Note: the PDK is modified. The flow below ran on ASAP7 with modified .lib files, in which the cells' delays, pin capacitances and power were randomly rescaled. The results are therefore not those of the original ASAP7. The other PDK files (.lef, .gds, wire RC) are unchanged.

<file path="src/rtl/alu_seq_pkg.sv">
// alu_seq_pkg: shared opcode/state types and defaults for the ALU command front end
package alu_seq_pkg;

    typedef enum logic [2:0] {
        OP_ADD,
        OP_SUB,
        OP_AND,
        OP_OR,
        OP_XOR,
        OP_SHL,
        OP_SHR,
        OP_NOT
    } op_e;

    typedef enum logic [2:0] {
        S_IDLE,
        S_GET_A,
        S_GET_B,
        S_EXEC,
        S_DONE
    } state_e;

    localparam int SYNC_STAGES_DEF = 2;
    localparam int TIMEOUT_CYC_DEF = 255;

endpackage

</file>
<file path="src/rtl/alu_seq_ctrl_core.sv">
// alu_core: combinational 8-bit ALU returning result, carry/borrow/shift-out and zero
module alu_core
    import alu_seq_pkg::*;
(
    input  op_e        op,
    input  logic [7:0] a,
    input  logic [7:0] b,
    output logic [7:0] r,
    output logic       c,
    output logic       z
);

    always_comb begin
        r = '0;
        c = 1'b0;
        case (op)
            OP_ADD:  {c, r} = {1'b0, a} + {1'b0, b};
            OP_SUB:  {c, r} = {1'b0, a} - {1'b0, b};
            OP_AND:  r = a & b;
            OP_OR:   r = a | b;
            OP_XOR:  r = a ^ b;
            OP_SHL:  {c, r} = {a, 1'b0};
            OP_SHR:  {r, c} = {1'b0, a};
            OP_NOT:  r = ~a;
            default: r = '0;
        endcase
    end

    assign z = (r == 8'h00);

endmodule

</file>
<file path="src/rtl/alu_seq_ctrl.sv">
// alu_seq_ctrl: 3-byte command sequencer with async strobe/ack handshake around alu_core
module alu_seq_ctrl
    import alu_seq_pkg::*;
#(
    parameter int SYNC_STAGES = SYNC_STAGES_DEF,
    parameter int TIMEOUT_CYC = TIMEOUT_CYC_DEF
) (
    input  logic       clk,
    input  logic       rst_n,
    input  logic       ena,
    input  logic       wr_strobe,
    input  logic [7:0] wr_data,
    input  logic       rd_ack,
    output logic       busy,
    output logic       res_valid,
    output logic [7:0] res_data,
    output logic       flag_zero,
    output logic       flag_carry,
    output logic       err_timeout
);

    localparam int CW = $clog2(TIMEOUT_CYC + 1);

    // bit 0 carries wr_strobe, bit 1 carries rd_ack through identical sync chains
    logic [SYNC_STAGES-1:0][1:0] sync;
    logic [1:0]    sync_d;
    logic          stb_p, ack_p;
    state_e        state, state_n;
    logic [CW-1:0] cnt, cnt_n;
    op_e           op, op_n;
    logic [7:0]    a, a_n, b, b_n, r, res_data_n;
    logic          c, z, zero_n, carry_n, valid_n, err_n;

    assign {ack_p, stb_p} = sync[SYNC_STAGES-1] & ~sync_d;
    assign busy = (state == S_GET_A) || (state == S_GET_B) || (state == S_EXEC);

    alu_core u_core (.op(op), .a(a), .b(b), .r(r), .c(c), .z(z));

    always_ff @(posedge clk or negedge rst_n) begin
        if (!rst_n) begin
            sync        <= '0;
            sync_d      <= '0;
            state       <= S_IDLE;
            cnt         <= '0;
            op          <= OP_ADD;
            a           <= '0;
            b           <= '0;
            res_data    <= '0;
            flag_zero   <= 1'b0;
            flag_carry  <= 1'b0;
            res_valid   <= 1'b0;
            err_timeout <= 1'b0;
        end else begin
            sync        <= {sync[SYNC_STAGES-2:0], rd_ack, wr_strobe};
            sync_d      <= sync[SYNC_STAGES-1];
            state       <= state_n;
            cnt         <= cnt_n;
            op          <= op_n;
            a           <= a_n;
            b           <= b_n;
            res_data    <= res_data_n;
            flag_zero   <= zero_n;
            flag_carry  <= carry_n;
            res_valid   <= valid_n;
            err_timeout <= err_n;
        end
    end

    // counter defaults to zero so it is clear on every entry into GET_A/GET_B
    always_comb begin
        state_n    = state;
        cnt_n      = '0;
        op_n       = op;
        a_n        = a;
        b_n        = b;
        res_data_n = res_data;
        zero_n     = flag_zero;
        carry_n    = flag_carry;
        valid_n    = res_valid;
        err_n      = 1'b0;
        if (!ena) begin
            state_n = S_IDLE;
            valid_n = 1'b0;
        end else begin
            case (state)
                S_IDLE: if (stb_p) begin
                    op_n    = op_e'(wr_data[2:0]);
                    state_n = S_GET_A;
                end
                S_GET_A, S_GET_B: begin
                    if (stb_p) begin
                        if (state == S_GET_A) begin
                            a_n     = wr_data;
                            state_n = S_GET_B;
                        end else begin
                            b_n     = wr_data;
                            state_n = S_EXEC;
                        end
                    end else if (cnt == CW'(TIMEOUT_CYC)) begin
                        state_n = S_IDLE;
                        op_n    = OP_ADD;
                        a_n     = '0;
                        b_n     = '0;
                        err_n   = 1'b1;
                    end else begin
                        cnt_n = cnt + CW'(1);
                    end
                end
                S_EXEC: begin
                    res_data_n = r;
                    zero_n     = z;
                    carry_n    = c;
                    valid_n    = 1'b1;
                    state_n    = S_DONE;
                end
                S_DONE: if (stb_p) begin
                    op_n    = op_e'(wr_data[2:0]);
                    valid_n = 1'b0;
                    state_n = S_GET_A;
                end else if (ack_p) begin
                    valid_n = 1'b0;
                    state_n = S_IDLE;
                end
                default: state_n = S_IDLE;
            endcase
        end
    end

endmodule

</file>
<file path="config.mk">
export PLATFORM = asap7
export DESIGN_NAME = alu_seq_ctrl
export DESIGN_NICKNAME = d
export VERILOG_FILES = /design/src/rtl/alu_seq_pkg.sv /design/src/rtl/alu_seq_ctrl_core.sv /design/src/rtl/alu_seq_ctrl.sv
export SDC_FILE = /design/constraint.sdc
export NUM_CORES = 1
export LEC_CHECK = 0
export BUFFER_PORTS_ARGS = -buffer_cell BUFx2_ASAP7_75t_R
export CORE_ASPECT_RATIO = 0.8
export CORE_MARGIN = 1.5
export CORE_UTILIZATION = 55
export CORNER = TC
export CTS_CLUSTER_DIAMETER = 30
export DETAILED_ROUTE_END_ITERATION = 12
export PLACE_DENSITY = 0.75
export SLEW_MARGIN = 20
export SYNTH_ARGS = -nofsm -noshare
export SYNTH_HDL_FRONTEND = slang
export SYNTH_SLANG_ARGS = --single-unit
export TC_NLDM_LIB_FILES = /design/modified/asap7sc7p5t_AO_RVT_TT_nldm_211120.lib /design/modified/asap7sc7p5t_INVBUF_RVT_TT_nldm_220122.lib /design/modified/asap7sc7p5t_OA_RVT_TT_nldm_211120.lib /design/modified/asap7sc7p5t_SIMPLE_RVT_TT_nldm_211120.lib /design/modified/asap7sc7p5t_SEQ_RVT_TT_nldm_220123.lib
</file>
<file path="constraint.sdc">
# times in ps, capacitances in fF
create_clock -name clk -period 1600 [get_ports clk]
set_input_delay 320 -clock clk [delete_from_list [all_inputs] [get_ports clk]]
set_output_delay 320 -clock clk [all_outputs]
set_load 1 [all_outputs]
</file>
<file path="asap7_excerpts/config.mk">
# From asap7/config.mk (excerpt)
# The design's config.mk overrides what is set with ?=.
export DONT_USE_CELLS          = *x1p*_ASAP7* *xp*_ASAP7*
export DONT_USE_CELLS          += SDF* ICG*
export IO_PLACER_H             ?= M4
export IO_PLACER_V             ?= M5
export MIN_ROUTING_LAYER       ?= M2
export MIN_CLK_ROUTING_LAYER   ?= M4
export MAX_ROUTING_LAYER       ?= M7
</file>
<file path="asap7_excerpts/tech.lef">
# From asap7/lef/asap7_tech_1x_201209.lef (excerpt)
LAYER M1
  TYPE ROUTING ;
  DIRECTION VERTICAL ;
  PITCH 0.036 ;
  WIDTH 0.018 ;
END M1
LAYER M2
  TYPE ROUTING ;
  DIRECTION HORIZONTAL ;
  WIDTH 0.018 ;
  PITCH 0.045 0.036 ;
END M2
LAYER M3
  TYPE ROUTING ;
  DIRECTION VERTICAL ;
  PITCH 0.036 ;
  WIDTH 0.018 ;
END M3
LAYER M4
  TYPE ROUTING ;
  DIRECTION HORIZONTAL ;
  PITCH 0.048 ;
  WIDTH 0.024 ;
END M4
LAYER M5
  TYPE ROUTING ;
  DIRECTION VERTICAL ;
  PITCH 0.048 ;
  WIDTH 0.024 ;
END M5
LAYER M6
  TYPE ROUTING ;
  DIRECTION HORIZONTAL ;
  PITCH 0.064 ;
  WIDTH 0.032 ;
END M6
LAYER M7
  TYPE ROUTING ;
  DIRECTION VERTICAL ;
  PITCH 0.064 ;
  WIDTH 0.032 ;
  TYPE ROUTING ;
  DIRECTION VERTICAL ;
END M7
# From asap7/lef/asap7sc7p5t_28_R_1x_220121a.lef (excerpt)
SITE asap7sc7p5t
  CLASS CORE ;
  SIZE 0.054 BY 0.270 ;
END asap7sc7p5t
</file>
<file path="asap7_excerpts/setRC.tcl">
# From asap7/setRC.tcl (excerpt)
# kohm/um and fF/um, for estimates until the routed wires are extracted.
set_layer_rc -layer M2 -resistance 4.62311E-02 -capacitance 1.84542E-01
set_layer_rc -layer M3 -resistance 3.63251E-02 -capacitance 1.53955E-01
set_layer_rc -layer M4 -resistance 2.03083E-02 -capacitance 1.89434E-01
set_layer_rc -layer M5 -resistance 1.93005E-02 -capacitance 1.71593E-01
set_layer_rc -layer M6 -resistance 1.18619E-02 -capacitance 1.76146E-01
set_layer_rc -layer M7 -resistance 1.25311E-02 -capacitance 1.47030E-01
set_wire_rc -signal -resistance 3.23151E-02 -capacitance 1.73323E-01
set_wire_rc -clock -resistance 5.13971E-02 -capacitance 1.44549E-01
</file>
<file path="asap7_excerpts/modified/cells.lib">
/* modified .lib (not the original values) */
/* Excerpt of the modified library that the flow read. It holds, for a selection of cell families,
   the type with the most total area after synthesis of the first run. Some cells of the worst setup
   path after layout of the first run are included. Delay tables are given for some arcs of that
   path, cut to the rows and columns near its slews and loads. The other tables are samples, cut to
   their first index points. Units and nominal conditions, the same in each file, are given once.
   Other cells, attributes and tables are omitted. */
/* /design/modified/asap7sc7p5t_AO_RVT_TT_nldm_211120.lib (modified) */
library (asap7sc7p5t_AO_RVT_TT_nldm_211120) {
  delay_model : table_lookup;
  capacitive_load_unit (1,ff);
  leakage_power_unit : "1pW";
  time_unit : "1ps";
  voltage_unit : "1V";
  input_threshold_pct_fall : 50;
  input_threshold_pct_rise : 50;
  nom_voltage : 0.7;
  output_threshold_pct_fall : 50;
  output_threshold_pct_rise : 50;
  slew_lower_threshold_pct_fall : 10;
  slew_lower_threshold_pct_rise : 10;
  slew_upper_threshold_pct_fall : 90;
  slew_upper_threshold_pct_rise : 90;
  lu_table_template (delay_template_7x7_x1) {
    variable_1 : input_net_transition;
    variable_2 : total_output_net_capacitance;
  }
  power_lut_template (power_template_7x7_x1) {
    variable_1 : input_transition_time;
    variable_2 : total_output_net_capacitance;
  }
  cell (AO21x1_ASAP7_75t_R) {
    area : 0.08748;
    leakage_power () {
      value : 99.4931;
    }
    pin (Y) {
      direction : output;
      function : "(A1 * A2) + (B)";
      timing () {
        related_pin : "A1";
        timing_sense : positive_unate;
        timing_type : combinational;
        cell_rise (delay_template_7x7_x1) {
          index_1 ("5, 10");
          index_2 ("0.72, 1.44");
          values ( \
            "17.3334, 20.7354", \
            "18.4851, 21.8855" \
          );
        }
      }
      internal_power () {
        related_pin : "B";
        when : "(!A1 * !A2)";
        rise_power (power_template_7x7_x1) {
          index_1 ("5, 10, 20");
          index_2 ("0.72, 1.44, 2.88");
          values ( \
            "0.0747933, 0.0777932, 0.0802493", \
            "0.0717149, 0.0745454, 0.0770917", \
            "0.0686986, 0.0710842, 0.0742975" \
          );
        }
      }
    }
    pin (A1) {
      direction : input;
      capacitance : 0.511543;
    }
    pin (A2) {
      direction : input;
      capacitance : 0.524418;
    }
    pin (B) {
      direction : input;
      capacitance : 0.525078;
    }
  }
}
/* /design/modified/asap7sc7p5t_INVBUF_RVT_TT_nldm_220122.lib (modified) */
library (asap7sc7p5t_INVBUF_RVT_TT_nldm_211120) {
  lu_table_template (delay_template_7x7_x1) {
    variable_1 : input_net_transition;
    variable_2 : total_output_net_capacitance;
  }
  cell (BUFx2_ASAP7_75t_R) {
    area : 0.0729;
    leakage_power () {
      value : 114.598;
    }
    pin (Y) {
      direction : output;
      function : "A";
      timing () {
        related_pin : "A";
        timing_sense : positive_unate;
        timing_type : combinational;
        cell_rise (delay_template_7x7_x1) {
          index_1 ("10, 20");
          index_2 ("1.44, 2.88, 5.76");
          values ( \
            "29.9224, 35.1128, 44.8418", \
            "35.0882, 40.3137, 49.8255" \
          );
        }
      }
    }
    pin (A) {
      direction : input;
      capacitance : 0.496879;
    }
  }
  cell (INVx1_ASAP7_75t_R) {
    area : 0.04374;
    leakage_power () {
      value : 37.3459;
    }
    pin (Y) {
      direction : output;
      function : "!A";
      timing () {
        related_pin : "A";
        timing_sense : negative_unate;
        timing_type : combinational;
        cell_rise (delay_template_7x7_x1) {
          index_1 ("5, 10, 20");
          index_2 ("0.72, 1.44");
          values ( \
            "9.67001, 13.7777", \
            "12.1791, 16.2623", \
            "16.2305, 21.376" \
          );
        }
      }
    }
    pin (A) {
      direction : input;
      capacitance : 0.657124;
    }
  }
}
/* /design/modified/asap7sc7p5t_OA_RVT_TT_nldm_211120.lib (modified) */
library (asap7sc7p5t_OA_RVT_TT_nldm_211120) {
  lu_table_template (delay_template_7x7_x1) {
    variable_1 : input_net_transition;
    variable_2 : total_output_net_capacitance;
  }
  cell (OA21x2_ASAP7_75t_R) {
    area : 0.10206;
    leakage_power () {
      value : 101.359;
    }
    pin (Y) {
      direction : output;
      function : "(A1 * B) + (A2 * B)";
      timing () {
        related_pin : "A1";
        timing_sense : positive_unate;
        timing_type : combinational;
        cell_rise (delay_template_7x7_x1) {
          index_1 ("5, 10");
          index_2 ("1.44, 2.88");
          values ( \
            "34.4972, 40.5288", \
            "36.9846, 43.0121" \
          );
        }
      }
    }
    pin (A1) {
      direction : input;
      capacitance : 0.493669;
    }
    pin (A2) {
      direction : input;
      capacitance : 0.520553;
    }
    pin (B) {
      direction : input;
      capacitance : 0.509662;
    }
  }
}
/* /design/modified/asap7sc7p5t_SIMPLE_RVT_TT_nldm_211120.lib (modified) */
library (asap7sc7p5t_SIMPLE_RVT_TT_nldm_211120) {
  lu_table_template (delay_template_7x7_x1) {
    variable_1 : input_net_transition;
    variable_2 : total_output_net_capacitance;
  }
  power_lut_template (power_template_7x7_x1) {
    variable_1 : input_transition_time;
    variable_2 : total_output_net_capacitance;
  }
  cell (AND2x2_ASAP7_75t_R) {
    area : 0.08748;
    pin (Y) {
      direction : output;
      function : "(A * B)";
      timing () {
        related_pin : "B";
        timing_sense : positive_unate;
        timing_type : combinational;
        cell_rise (delay_template_7x7_x1) {
          index_1 ("20, 40");
          index_2 ("1.44, 2.88, 5.76");
          values ( \
            "39.5078, 45.377, 55.6911", \
            "47.8644, 53.8771, 64.31" \
          );
        }
      }
    }
    pin (A) {
      direction : input;
      capacitance : 0.410827;
    }
    pin (B) {
      direction : input;
      capacitance : 0.447374;
    }
  }
  cell (AND3x1_ASAP7_75t_R) {
    area : 0.08748;
    leakage_power () {
      value : 82.6232;
    }
    pin (Y) {
      direction : output;
      function : "(A * B * C)";
      internal_power () {
        related_pin : "C";
        rise_power (power_template_7x7_x1) {
          index_1 ("5, 10, 20");
          index_2 ("0.72, 1.44");
          values ( \
            "0.0711509, 0.0742546", \
            "0.0688111, 0.0717726", \
            "0.0653618, 0.0680487" \
          );
        }
      }
    }
    pin (A) {
      direction : input;
      capacitance : 0.501292;
    }
    pin (B) {
      direction : input;
      capacitance : 0.470063;
    }
    pin (C) {
      direction : input;
      capacitance : 0.469446;
    }
  }
  cell (MAJx2_ASAP7_75t_R) {
    area : 0.13122;
    leakage_power () {
      value : 153.38;
    }
    pin (Y) {
      direction : output;
      function : "(A * B) + (A * C) + (B * C)";
      timing () {
        related_pin : "A";
        timing_sense : positive_unate;
        timing_type : combinational;
        cell_rise (delay_template_7x7_x1) {
          index_1 ("5, 10, 20");
          index_2 ("1.44, 2.88");
          values ( \
            "27.6943, 32.6085", \
            "29.5794, 34.4839", \
            "33.7133, 38.5986" \
          );
        }
      }
    }
    pin (A) {
      direction : input;
      capacitance : 0.478094;
    }
    pin (B) {
      direction : input;
      capacitance : 0.902168;
    }
    pin (C) {
      direction : input;
      capacitance : 0.767208;
    }
  }
  cell (NAND2x1_ASAP7_75t_R) {
    area : 0.08748;
    leakage_power () {
      value : 85.7614;
    }
    pin (Y) {
      direction : output;
      function : "(!A) + (!B)";
      timing () {
        related_pin : "A";
        timing_sense : negative_unate;
        timing_type : combinational;
        cell_rise (delay_template_7x7_x1) {
          index_1 ("80, 160");
          index_2 ("0.72, 1.44");
          values ( \
            "32.4022, 38.6807", \
            "44.8809, 53.4496" \
          );
        }
      }
    }
    pin (A) {
      direction : input;
      capacitance : 0.851557;
    }
    pin (B) {
      direction : input;
      capacitance : 0.851685;
    }
  }
  cell (NOR2x1_ASAP7_75t_R) {
    area : 0.08748;
    leakage_power () {
      value : 59.9058;
    }
    pin (Y) {
      direction : output;
      function : "(!A * !B)";
      timing () {
        related_pin : "A";
        timing_sense : negative_unate;
        timing_type : combinational;
        cell_rise (delay_template_7x7_x1) {
          index_1 ("5, 10, 20");
          index_2 ("0.72, 1.44, 2.88");
          values ( \
            "9.97086, 12.985, 18.923", \
            "11.5862, 14.6242, 20.593", \
            "14.151, 17.5314, 23.5323" \
          );
        }
      }
    }
    pin (A) {
      direction : input;
      capacitance : 0.971319;
    }
    pin (B) {
      direction : input;
      capacitance : 0.986665;
    }
  }
  cell (OR2x2_ASAP7_75t_R) {
    area : 0.08748;
    leakage_power () {
      value : 102.126;
    }
    pin (Y) {
      direction : output;
      function : "(A) + (B)";
      timing () {
        related_pin : "A";
        timing_sense : positive_unate;
        timing_type : combinational;
        cell_rise (delay_template_7x7_x1) {
          index_1 ("5, 10");
          index_2 ("1.44, 2.88");
          values ( \
            "21.8674, 25.8548", \
            "23.9525, 27.9587" \
          );
        }
      }
    }
    pin (A) {
      direction : input;
      capacitance : 0.491515;
    }
    pin (B) {
      direction : input;
      capacitance : 0.505141;
    }
  }
  cell (TIEHIx1_ASAP7_75t_R) {
    area : 0.04374;
    leakage_power () {
      value : 0.447185;
    }
    pin (H) {
      direction : output;
      function : "1";
    }
  }
  cell (XNOR2x2_ASAP7_75t_R) {
    area : 0.16038;
    leakage_power () {
      value : 158.48;
    }
    pin (Y) {
      direction : output;
      function : "(A * B) + (!A * !B)";
      timing () {
        related_pin : "A";
        timing_sense : positive_unate;
        timing_type : combinational;
        when : "B";
        cell_rise (delay_template_7x7_x1) {
          index_1 ("5, 10");
          index_2 ("1.44, 2.88, 5.76");
          values ( \
            "24.3551, 28.4654, 35.524", \
            "25.6392, 29.7489, 36.809" \
          );
        }
      }
    }
    pin (A) {
      direction : input;
      capacitance : 0.787851;
    }
    pin (B) {
      direction : input;
      capacitance : 0.761682;
    }
  }
}
/* /design/modified/asap7sc7p5t_SEQ_RVT_TT_nldm_220123.lib (modified) */
library (asap7sc7p5t_SEQ_RVT_TT_nldm_220123) {
  lu_table_template (delay_template_7x7) {
    variable_1 : input_net_transition;
    variable_2 : total_output_net_capacitance;
  }
  power_lut_template (passive_power_template_7x1) {
    variable_1 : input_transition_time;
  }
  cell (DFFASRHQNx1_ASAP7_75t_R) {
    area : 0.37908;
    leakage_power () {
      value : 147.163;
    }
    pin (QN) {
      direction : output;
      function : "IQN";
      timing () {
        related_pin : "CLK";
        timing_sense : non_unate;
        timing_type : rising_edge;
        cell_fall (delay_template_7x7) {
          index_1 ("20, 40, 80, 160");
          index_2 ("2.88, 5.76, 11.52");
          values ( \
            "128.705, 152.613, 191.099", \
            "138.794, 162.709, 201.222", \
            "153.427, 177.348, 215.868", \
            "173.38, 197.302, 235.789" \
          );
        }
      }
    }
    pin (CLK) {
      direction : input;
      capacitance : 0.361061;
      internal_power () {
        when : "(!D * !RESETN * !SETN * !QN)";
        rise_power (passive_power_template_7x1) {
          index_1 ("5, 10");
          values ( \
            "0.280365, 0.277313" \
          );
        }
      }
    }
    pin (D) {
      direction : input;
      capacitance : 0.43811;
    }
    pin (RESETN) {
      direction : input;
      capacitance : 0.577036;
    }
    pin (SETN) {
      direction : input;
      capacitance : 0.841971;
    }
    ff (IQN,IQNN) {
      clear : "!SETN";
      clocked_on : "CLK";
      next_state : "!D";
      preset : "!RESETN";
    }
  }
}
</file>
(results with the modified .lib)
* Word-level counts from Yosys, hierarchy flattened
Cells that the tools add are included.
** Word-level totals
- Output and inout bits :: 13
- Logic and storage cells :: 88
- Bits in registers :: 48
** Cells by class
- Muxes and demuxes :: 30
- Eq/ne operators :: 21
- Bitwise operators :: 6
- Reductions and logical operators :: 15
- Add/sub/neg operators :: 3
** Operator list (count)
- two-way mux 8 bit :: 9
- one-hot mux 8 bit (8 select lines) :: 1
- two-way mux 3 bit :: 8
- equality test 3 bit (second input constant) :: 5
- equality test 3 x 2 -> 1 bit (second input constant) :: 4
- one-hot mux 3 bit (4 select lines) :: 1
- adder 8 x 8 -> 9 bit :: 1
- subtractor 8 x 8 -> 9 bit :: 1
- adder 8 x 1 -> 8 bit (second input constant) :: 1
- bitwise AND 8 bit :: 1
- equality test 8 bit (second input constant) :: 1
- zero test 8 bit :: 1
- two-way mux 1 bit :: 8
- != test 4 bit (second input constant) :: 2
- inverter 8 bit :: 1
- bitwise OR 8 bit :: 1
- AND reduction 4 bit :: 2
- XOR 8 bit :: 1
- equality test 3 x 1 -> 1 bit (second input constant) :: 2
- zero test 3 bit :: 2
- != test 2 bit (second input constant) :: 3
- one-hot mux 3 bit (2 select lines) :: 1
- AND reduction 5 bit :: 1
- != test 2 x 1 -> 1 bit (second input constant) :: 2
- 11 further kinds :: 15

* Depth between registers and ports, before layout
Gate-level depths: netlist of the first run.
- Depth after elaboration :: 6
- Depth in mapped cells :: 14
- Gate-level depth less buffers :: 12

* By module
From an unflattened synthesis of the first run, not the netlist that was laid out.
** Second synthesis, totals
- Cells, all modules :: 422
- Area, all modules :: 55.623 um^2
** Modules (own cells, without submodules)
- alu_seq_ctrl :: cells each 222, area an instance 33.796 um^2, instances 1
- alu_core :: cells each 200, area an instance 21.826 um^2, instances 1

* Worst setup path after synthesis of the first run
Ideal clock, no wire load.
- Path kind :: reg-to-reg
- Start point :: register a[1]
- End point :: register flag_carry
- Cell stages (with the launch flop) :: 13
- Arrival :: 593.3 ps
- Period minus slack after synthesis :: 636.1 ps
- Library setup time :: 42.8 ps
- Data required time :: 1557.2 ps
- Path slack :: 963.9 ps
- Path through :: DFFASRHQNx1 BUFx2 MAJx2 MAJx2 FAx1 INVx1 MAJx2 MAJx2 MAJx2 MAJx2 OA222x2 NAND2x1 OA21x2
** Between the ends
- Word-level cells in the longest chain between the ends :: 2
- Elaborated cells between the ends (all ways) :: 3
- Those cells by class :: add/sub: 2; mux: 1
** Ends and longest elaborated chain
- start, declared :: line alu_seq_ctrl.sv:31 : logic [7:0] a, a_n, b, b_n, r, res_data_n;
- start signal, assigned :: line alu_seq_ctrl.sv:59 : a <= a_n;
- subtractor 8 x 8 -> 9 bit / adder 8 x 8 -> 9 bit (equally long branches) :: line alu_seq_ctrl_core.sv:18, alu_seq_ctrl_core.sv:17
- one-hot mux 1 bit (4 select lines) (*) :: line alu_seq_ctrl_core.sv:16 : case (op)
- end signal, assigned :: line alu_seq_ctrl.sv:63 : flag_carry <= carry_n;
- end, declared :: line alu_seq_ctrl.sv:18 : output logic flag_carry,
Every way passes the cells marked *; elsewhere a longest branch is shown, timed or not.
A chain may end at the register's enable or synchronous reset.

* Worst setup path in the final report of the first run
- Start point :: register state[1]
- End point :: output port busy
** Between the ends
- Word-level cells in the longest chain between the ends :: 3
- Elaborated cells between the ends (all ways) :: 5
- Those cells by class :: eq/ne: 3; reduce/logical: 2
** Ends and longest elaborated chain
- start, declared :: line alu_seq_ctrl.sv:28 : state_e state, state_n;
- start signal, assigned :: line alu_seq_ctrl.sv:56 : state <= state_n;
- equality test 3 x 1 -> 1 bit / equality test 3 x 2 -> 1 bit (equally long branches) :: line alu_seq_ctrl.sv:35 : assign busy = (state == S_GET_A) || (state == S_GET_B) || (state == S_EXEC);
- logical OR 1 bit :: line alu_seq_ctrl.sv:35
- logical OR 1 bit (*) :: line alu_seq_ctrl.sv:35
- end, declared :: line alu_seq_ctrl.sv:14 : output logic busy,
Marked as above.

* Cells and area after synthesis of the first run, for the excerpt's cell types
** Instances and area
- DFFASRHQNx1 :: count 48, area of all instances 18.196 um^2
- AND3x1 :: count 32, area of all instances 2.799 um^2
- AO21x1 :: count 31, area of all instances 2.712 um^2
- MAJx2 :: count 20, area of all instances 2.624 um^2
- NAND2x1 :: count 29, area of all instances 2.537 um^2
- XNOR2x2 :: count 15, area of all instances 2.406 um^2
- INVx1 :: count 44, area of all instances 1.925 um^2
- OA21x2 :: count 18, area of all instances 1.837 um^2
- BUFx2 :: count 23, area of all instances 1.677 um^2
- AND2x2 :: count 19, area of all instances 1.662 um^2
- OR2x2 :: count 14, area of all instances 1.225 um^2
- NOR2x1 :: count 9, area of all instances 0.787 um^2
- TIEHIx1 :: count 1, area of all instances 0.044 um^2
- types not in the excerpt (22) :: count 81, area of all instances 9.944 um^2
- total :: count 384, area of all instances 50.374 um^2

* Worst setup path after layout of the first run, arc by arc
With extracted wires. A load is pins plus wire; the timer also models wire resistance, so a delay can differ from the table's value at that load.
** Start of the path
- Path kind :: reg-to-output
- Launch clock arrival :: 94.7 ps
** Arc by arc
- DFFASRHQNx1 :: timing arc CLK -> QN, edges rise -> fall, input wire delay 0.0 ps, input transition 42.7 ps, fanout 7, load capacitance 5.53 fF, cell delay 161.6 ps
- NAND2x1 :: timing arc A -> Y, edges fall -> rise, input wire delay 0.2 ps, input transition 100.7 ps, fanout 2, load capacitance 1.08 fF, cell delay 39.0 ps
- AND2x2 :: timing arc B -> Y, edges rise -> rise, input wire delay 0.0 ps, input transition 39.0 ps, fanout 1, load capacitance 0.61 fF, cell delay 44.0 ps
- BUFx2 :: timing arc A -> Y, edges rise -> rise, input wire delay 0.0 ps, input transition 18.3 ps, fanout 1, load capacitance 1.17 fF, cell delay 33.2 ps
** End of the path
- Arrival :: 372.8 ps
- Data required time :: 1280.0 ps
- Path slack :: 907.2 ps

(results with the modified .lib)
==> results.cfg, run 1 <==
[floorplan]
die_area_um2 = 158
ioPinCount = 26
start_util_pct = 56.6
num_rows = 31
dieWidth_um = 13.7
core_region_area_um2 = 89.0
die_y_um = 11.6

[clock_tree]
insertion_delay_ps = 95
ctsHoldBuffers = 0
post-cts-setup-buffers = 0
htree_levels = 2
cts_resized = 0
cts_sinks = 48
clockBufferDepth = 2
cts_tree = done
clock-root-buffer = BUFx4
clk_pin_slew_ps = 43
cts_buffers = 5

[placed_design]
placedCellCount = 488
gp_congestion = 0.576
portBuffers = 25
hpwlAfterDp_um = 683
post-place-ws_ps = 869

[power]
ir_worst_vdd_mv = 0.772
p_per_area_nw_per_um2 = 1940
p_leak_nw = 29.5

[detailed_routing]
vias = 3522
drtIter0Drc = 162
routed_wl_um = 916
wl_m2_um = 369
wl_per_cell_um = 1.84
drcViolationCount = 0
vias_per_cell = 7.07
route.m4.wl_um = 120
drt_pass1_iterations = 4
m3_length_um = 413
ant_nets = 0

[hold_path]
hold_path.class = reg2reg

[layout]
antenna_cells = 0
postLayoutCoreUtil_pct = 61.2
nNetsFinal = 451
layout-drive-gt1-share_pct = 33.0
instances_no_fill = 498
area_growth_pct = 8.25

[sta]
period_minus_slack_ps = 693
timing.final.crit_share_pct = 43.3
worst_slew_pin_slew_ps = 248
hold_viol = 0
drv_slew = 0
setup_viol = 0
fmax_ghz = 1.44
relSlewSlack_pct = 22.6
finalWorstSetupSlack_ps = 907
fin_skew_ps = 6.61
tns_ps = 0
rsz0062_at_grt = no

[global_routing]
grt_usage_pct = 6.99
grt_overflow = 0
grt_pass1_wl_mm = 1.50
grt_pass1_vias = 3088
grt_max_degree = 49

[yosys]
ys_seq_area_share_pct = 36.1
ys_seq_elements = 48
yosysWarnings = 1
synth-main-ff-cell = DFFASRHQNx1
async_reset_ff_share_pct = 100
netlist_instances = 384
syn_area_um2 = 50.4
synth.avg_cell_area_um2 = 0.131
synthDistinctLibCells = 35

[critical_path]
path_max_fanout = 7
crit_buf_inv = 1
critPathKind = reg2out
cp_top_family = flip-flops
critPathRequiredTime_ps = 1280
arrival_ps = 373
critPathSlowestCell = DFFASRHQNx1
startpoint_type = flip-flop
slowest_delay_ps = 162
path_cells = NAND2x1 -> AND2x2 -> BUFx2
cp-end-kind = output port

[run_status]
status = completed

[job]
drv_cap = 0
report_power, final:
group | internal [W] | switching [W] | leakage [nW] | total, W
registers | 0.0000339 | 0.00000814 | 3.81 | 0.0000420
clock network | 0.00000537 | 0.0000106 | 0.669 | 0.0000159
logic | 0.0000226 | 0.0000255 | 25.0 | 0.0000481
flip-flops by register name (all words and copies together) (netlist names):
signal       flops
a                8
b                8
cnt              8
err_timeout      1
flag_carry       1
flag_zero        1
op               3
res_data         8
res_valid        1
state            3
sync             4
sync_d           2
cells in the final DEF (no fill, tap or decap), types with 4 or more instances in the layout:
master and n:
INVx1 44, OA211x2 11, AOI21x1 10, OAI21x1 4, NAND2x1 29, XNOR2x2 15
AND4x1 5, MAJx2 20, DFFASRHQNx1 48, BUFx4 5, BUFx2 25, OA21x2 18
OR2x2 14, OR4x1 4, TIEHIx1 48, AO32x1 4, OR3x1 14, AND2x2 19
AND3x1 32, NOR2x1 9, AO21x1 31
metal layers:
layer	vias up	GRT usage, %	part of all wire, %
M1	1339	-	-
M2	1911	18.1	40
M3	250	12.8	45
M4	20	2.05	13
M5	2	1.23	1.4
M6	0	0	0
M7	-	0	0
per-stage QoR:
| stage | power (W) | hold slack, ps | cell area (µm²) |
|---|---|---|---|
| 2_1_floorplan | 0.0000833 | 83.8 | 52.4 |
| 4_1_cts | 0.000105 | 83.4 | 54.3 |
| 6_report | 0.000106 | 83.2 | 54.5 |
| 5_1_grt | 0.000111 | 85.6 | 54.5 |
| 3_3_place_gp | 0.0000897 | 84.1 | 53.5 |
| 3_5_place_dp | 0.0000900 | 85.8 | 53.5 |
worst register-to-register path: stages, from the launching register on:
cell	delay, ps
DFFASRHQNx1	170
OR2x2	62
MAJx2	40
MAJx2	43
FAx1	33
INVx1	36
MAJx2	46
MAJx2	40
MAJx2	39
MAJx2	36
OA222x2	52
NAND2x1	15
OA21x2	43
synthesized netlist by cell type (all sizes together), types with 11 or more instances:
| library cell | count | area share (%) |
|---|---|---|
| AND2 | 19 | 3.3 |
| AND3 | 32 | 5.6 |
| AO21 | 33 | 5.8 |
| BUF | 31 | 5.2 |
| DFFASRHQN | 48 | 36 |
| INV | 44 | 3.8 |
| MAJ | 20 | 5.2 |
| NAND2 | 29 | 5.0 |
| OA21 | 18 | 3.6 |
| OA211 | 11 | 2.5 |
| OR2 | 14 | 2.4 |
| OR3 | 14 | 2.4 |
| XNOR2 | 16 | 5.1 |
cell families (layout without fill, tap and decap cells):
group	count (synthesis)	count (layout)	synth area share [%]
AOI/OAI and AO/OA	92	92	20.2
xor gates and xnor gates	18	18	5.76
adders and majority gates	23	23	6.43
buffers and inverters	75	80	9.00
DFF	48	48	36.1
other	1	48	0.0868
and+or+nand+nor	127	127	22.4
layout make-up:
type / count / area [µm²]
inverter: 44 / 1.92
clock inverter: 3 / 0.219
tie: 48 / 2.10
multi-input combinational: 260 / 27.6
timing repair buffer: 28 / 2.17
tap: 62 / 1.81
clock buffer: 5 / 0.510
fill: 482 / 34.5
sequential: 48 / 18.2
final timing paths:
path	slack, ps	to	depth (start not counted)	from
worst max-delay path	907	busy	3	state[1]
worst min-delay path	83	sync[3]	1	sync[1]
worst min register to register	83	sync[3]	1	sync[1]
max in group asynchronous	1295	a[3]	2	rst_n
min in group asynchronous	246	flag_carry	2	rst_n
worst max register to register	911	flag_carry	12	a[0]
(Power assumes the default switching activity.)
==> run 2, diff against run 1 <==
- PLACE_DENSITY: 0.75 -> 0.78
- clock period: 1600 -> 590 ps (I/O delays scaled with it)
(results with the modified .lib)
==> results.cfg, run 2 (synthesis gave the netlist of run 1 again) <==
[power]
p_per_area_nw_per_um2 = 5300
ir_worst_vdd_mv = 2.28
clockPowerShare_pct = 16.9
p_int_w = 0.000180
swShare_pct = 39.9
p_sw_w = 0.000119
seqPwrFrac_pct = 34.1
p_comb_share_pct = 49.0
p_leak_nw = 32.9

[clock_tree]
clockBufferDepth = 2
cts_resized = 0
cts_buffers = 5
htree_levels = 2
clk_pin_slew_ps = 40
cts_tree = done
insertion_delay_ps = 94
cts_sinks = 48
clock-root-buffer = BUFx4

[critical_path]
ff2ff_path_depth = 12
path_cells = OR2x2 -> MAJx2 -> MAJx2 -> FAx1 -> INVx1 -> MAJx2 -> MAJx2 -> MAJx2 -> MAJx2 -> OA222x2 -> NAND2x1 -> OA21x2
startpoint_type = flip-flop
slowest_delay_ps = 119
cp_top_family = adder cells
critPathSlowestCell = DFFASRHQNx1
critPathMostFrequentCell = MAJx2
cp-end-kind = flip-flop
critPathKind = reg2reg
ff2ff_setup_slack_ps = -6
arrival_ps = 661
r2r_end = flag_carry
r2r-start = a[0]
path_max_fanout = 3
crit_buf_inv = 1
critPathRequiredTime_ps = 655

[detailed_routing]
vias = 3653
wl_per_cell_um = 1.82
drtIter0Drc = 168
drcViolationCount = 0
routed_wl_um = 944
route.m4.wl_um = 117
drt_pass1_iterations = 4
vias_per_cell = 7.04
ant_nets = 0
m3_length_um = 441
wl_m2_um = 374

[sta]
worst_slew_pin_slew_ps = 200
holdWs_ps = 9.66
hold_viol = 0
drv_slew = 0
fin_skew_ps = 6.73
tns_ps = -6.68
timing.final.crit_share_pct = 101
finalWorstSetupSlack_ps = -6.16
fmax_ghz = 1.68
period_minus_slack_ps = 596
relSlewSlack_pct = 37.5
rsz0062_at_grt = yes
setup_viol = 2

[placed_design]
gp_congestion = 0.575
portBuffers = 25
place_area_um2 = 55.3
post-place-ws_ps = 2.35
hpwlAfterDp_um = 739
placedCellCount = 508

[run_status]
status = finished with violations
violations = negative setup slack

[global_routing]
grt_overflow = 0
grt_usage_pct = 7.28
grt_pass1_wl_mm = 1.55
grt_pass1_vias = 3168
grt_max_degree = 49
gr-usage-m4_pct = 1.92
grt-busiest-layer = M2
use_m2_pct = 18.8
use_m3_pct = 13.6

[layout]
final_cell_mix = DFFASRHQNx1, TIEHIx1, INVx1, AND3x1, AO21x1
antenna_cells = 0
instances_no_fill = 519
final_area_um2 = 56.5
layout-drive-gt1-share_pct = 35.9
area_growth_pct = 12.1
nNetsFinal = 472

[floorplan]
ioPinCount = 26
core_region_area_um2 = 89.0
dieWidth_um = 13.7
die_y_um = 11.6
num_rows = 31
start_util_pct = 56.6
die_area_um2 = 158

[hold_path]
worstHoldEndpoint = sync[0]
holdPathStages = 1
min-delay-start = wr_strobe
hold_path.class = in2reg

[job]
drv_cap = 0
==> run 2: worst reg2reg max path, stage by stage (launching register included) <==
cell,delay [ps]
DFFASRHQNx1,119
OR2x2,40
MAJx2,37
MAJx2,42
FAx1,31
INVx1,35
MAJx2,45
MAJx2,40
MAJx2,39
MAJx2,36
OA222x2,51
NAND2x1,14
OA21x2,38
==> run 2: how the worst max path moves through the flow <==
stage | cells past startpoint | slack, ps | endpoint | startpoint
floorplan | 14 | -45 | flag_carry | a[0]
global placement | 12 | 9 | flag_carry | a[0]
detailed placement | 12 | 2 | flag_carry | a[0]
CTS | 12 | -0.9 | flag_carry | b[0]
global route | 12 | -20 | flag_carry | a[0]
finish | 12 | -6 | flag_carry | a[0]
==> run 2: metrics by stage <==
stage | utilization [%] | power, W
finish | 63.4 | 0.000299
global route | 63.4 | 0.000312
CTS | 63.4 | 0.000300
detailed placement | 62.1 | 0.000250
global placement | 62.1 | 0.000248
floorplan | - | 0.000226
==> run 2: routing by layer <==
metal / share of wire (%) / up-vias
M4: 12 / 17
M5: 1.2 / 0
M6: 0 / 0
M1: - / 1381
M7: 0 / -
M2: 40 / 2007
M3: 47 / 248
==> run 2: area by class of cell <==
class / instances / area (µm²)
multi-input cells: 260 / 27.6
fillers: 496 / 32.6
clock inverters: 2 / 0.102
well taps: 62 / 1.81
repair buffers: 49 / 3.92
clock buffers: 6 / 0.831
inverters: 44 / 1.92
flip-flops and latches: 48 / 18.2
tie cells: 48 / 2.10
==> run 2: power groups by stage <==
stage	sequential [W]	combinational (W)	clock, W
6_report	0.000102	0.000147	0.0000505
5_1_grt	0.000103	0.000155	0.0000543
4_1_cts	0.000102	0.000146	0.0000516
3_5_place_dp	0.000105	0.000145	0
3_3_place_gp	0.000105	0.000144	0
2_1_floorplan	0.000101	0.000125	0
==> run 2: timing repair <==
action	4_1_cts	5_1_grt
hold buffers	0	0
setup endpoints to repair	1	3
pin swaps	1	3
setup buffers	3	0
==> run 3, diff against run 2 <==
- CORE_UTILIZATION: 55 -> 43
- PLACE_DENSITY: 0.78 -> not set
(results with the modified .lib)
==> results.cfg, run 3 (synthesis gave the netlist of run 1 again) <==
[run_status]
status = finished with violations
violations = negative setup slack

[sta]
fmax_ghz = 1.69
timing.final.crit_share_pct = 100
worst_slew_pin_slew_ps = 190
period_minus_slack_ps = 592
drv_slew = 0
rsz0062_at_grt = yes
relSlewSlack_pct = 40.7
hold_viol = 0
fin_skew_ps = 5.19
holdWs_ps = 11.2
finalWorstSetupSlack_ps = -1.74
setup_viol = 1

[power]
p_per_area_nw_per_um2 = 5130
p_leak_nw = 32.3
ir_worst_vdd_mv = 1.19

[detailed_routing]
vias = 3584
drcViolationCount = 0
ant_nets = 0
route.m4.wl_um = 86
wl_m2_um = 471
drt_pass1_iterations = 4
m3_length_um = 388
vias_per_cell = 6.81
wl_per_cell_um = 1.84
drtIter0Drc = 108
routed_wl_um = 966

[global_routing]
grt_usage_pct = 6.23
grt_overflow = 0
grt_pass1_vias = 3181
grt_pass1_wl_mm = 1.57
grt_max_degree = 49

[floorplan]
die_y_um = 12.7
num_rows = 35
ioPinCount = 26
die_area_um2 = 191
core_region_area_um2 = 114
start_util_pct = 44.3
dieWidth_um = 15.1

[critical_path]
r2r_end = flag_carry
worstSetupEndpoint = flag_carry
critPathMostFrequentCell = MAJx2
arrival_ps = 658
path_cells = OR2x2 -> MAJx2 -> MAJx2 -> FAx1 -> INVx1 -> MAJx2 -> MAJx2 -> MAJx2 -> MAJx2 -> OA222x2 -> NAND2x1 -> OA21x2
path_max_fanout = 3
startpoint_type = flip-flop
ff2ff_setup_slack_ps = -2
r2r-start = a[0]
slowest_delay_ps = 117
critPathSlowestCell = DFFASRHQNx1
cp-startpoint = a[0]
critPathKind = reg2reg
critPathRequiredTime_ps = 656
ff2ff_path_depth = 12
cp-end-kind = flip-flop

[placed_design]
place_area_um2 = 55.4
hpwlAfterDp_um = 737
gp_congestion = 0.545
portBuffers = 25

[clock_tree]
clockBufferDepth = 2
cts_sinks = 48
clk_pin_slew_ps = 37
cts_resized = 0
insertion_delay_ps = 93
clock-root-buffer = BUFx4
ctsHoldBuffers = 0
cts_buffers = 5
htree_levels = 2
cts_tree = done

[layout]
layout-drive-gt1-share_pct = 35.5
area_growth_pct = 11.9
final_area_um2 = 56.4
postLayoutCoreUtil_pct = 49.5
final_cell_mix = DFFASRHQNx1, TIEHIx1, INVx1, AND3x1, AO21x1
nNetsFinal = 471
antenna_cells = 0

[job]
drv_cap = 0

[hold_path]
holdPathStages = 1
hold_path.class = in2reg
## run 3: cell types whose count changed in the layout (fill, tap and decap cells not counted), sizes merged
cell / previous run / this run
BUF: 55 / 53
INV: 46 / 47
## run 3: through the flow
step | setup TNS [ps] | total power (W) | instances | worst slack [ps]
final | -1.74 | 0.000289 | 526 | -1.74
after global routing | -32.2 | 0.000303 | 526 | -21.2
after CTS | 0 | 0.000290 | 524 | 0.484
after detailed placement | -0.474 | 0.000251 | 515 | -0.474
after global placement | 0 | 0.000250 | 515 | 6.14
after floorplan | -69.9 | 0.000226 | 431 | -45.3
## run 3: repair_timing
action,4_1_cts,5_1_grt
cloned,0,0
pin swaps,0,4
setup endpoints to repair,1,3
setup buffers,1,2
## run 3: worst max-delay path: cells and delay by family, from the launching register on
family / cells / cell delay, ps
buf+inv: 1 / 33
compound gates: 2 / 90
fa+ha+maj: 7 / 269
simple gates: 2 / 55
flops: 1 / 117
## run 3: routing by layer
layer | global-route usage [%] | share of wire (%) | vias up
M7 | 0 | 0 | -
M6 | 0 | 0 | 0
M5 | 1.38 | 2.0 | 0
M4 | 1.91 | 8.9 | 15
M3 | 10.1 | 40 | 178
M2 | 17.4 | 49 | 2011
M1 | - | - | 1380
## run 3: cell type report
class	instances	area, µm²
Sequential cell	48	18.2
Fill cell	621	57.4
Tap cell	70	2.04
Clock buffer	5	0.510
Clock inverter	3	0.146
Inverter	44	1.92
Tie cell	48	2.10
Multi-Input combinational cell	260	27.6
Timing Repair Buffer	48	3.83
## run 3: report_power, final
| group | leakage, nW | internal (W) | switching [W] |
|---|---|---|---|
| Combinational | 27.9 | 0.0000647 | 0.0000813 |
| Clock | 0.576 | 0.0000140 | 0.0000261 |
| Sequential | 3.81 | 0.0000919 | 0.0000112 |
| Total | 32.3 | 0.000170 | 0.000119 |
## run 3: how the worst min path moves through the flow
stage	startpoint	to
CTS	rd_ack	sync[1]
floorplan	rst_n	a[0]
global route	rd_ack	sync[1]
finish	rd_ack	sync[1]
global placement	sync[0]	sync[2]
detailed placement	sync[0]	sync[2]
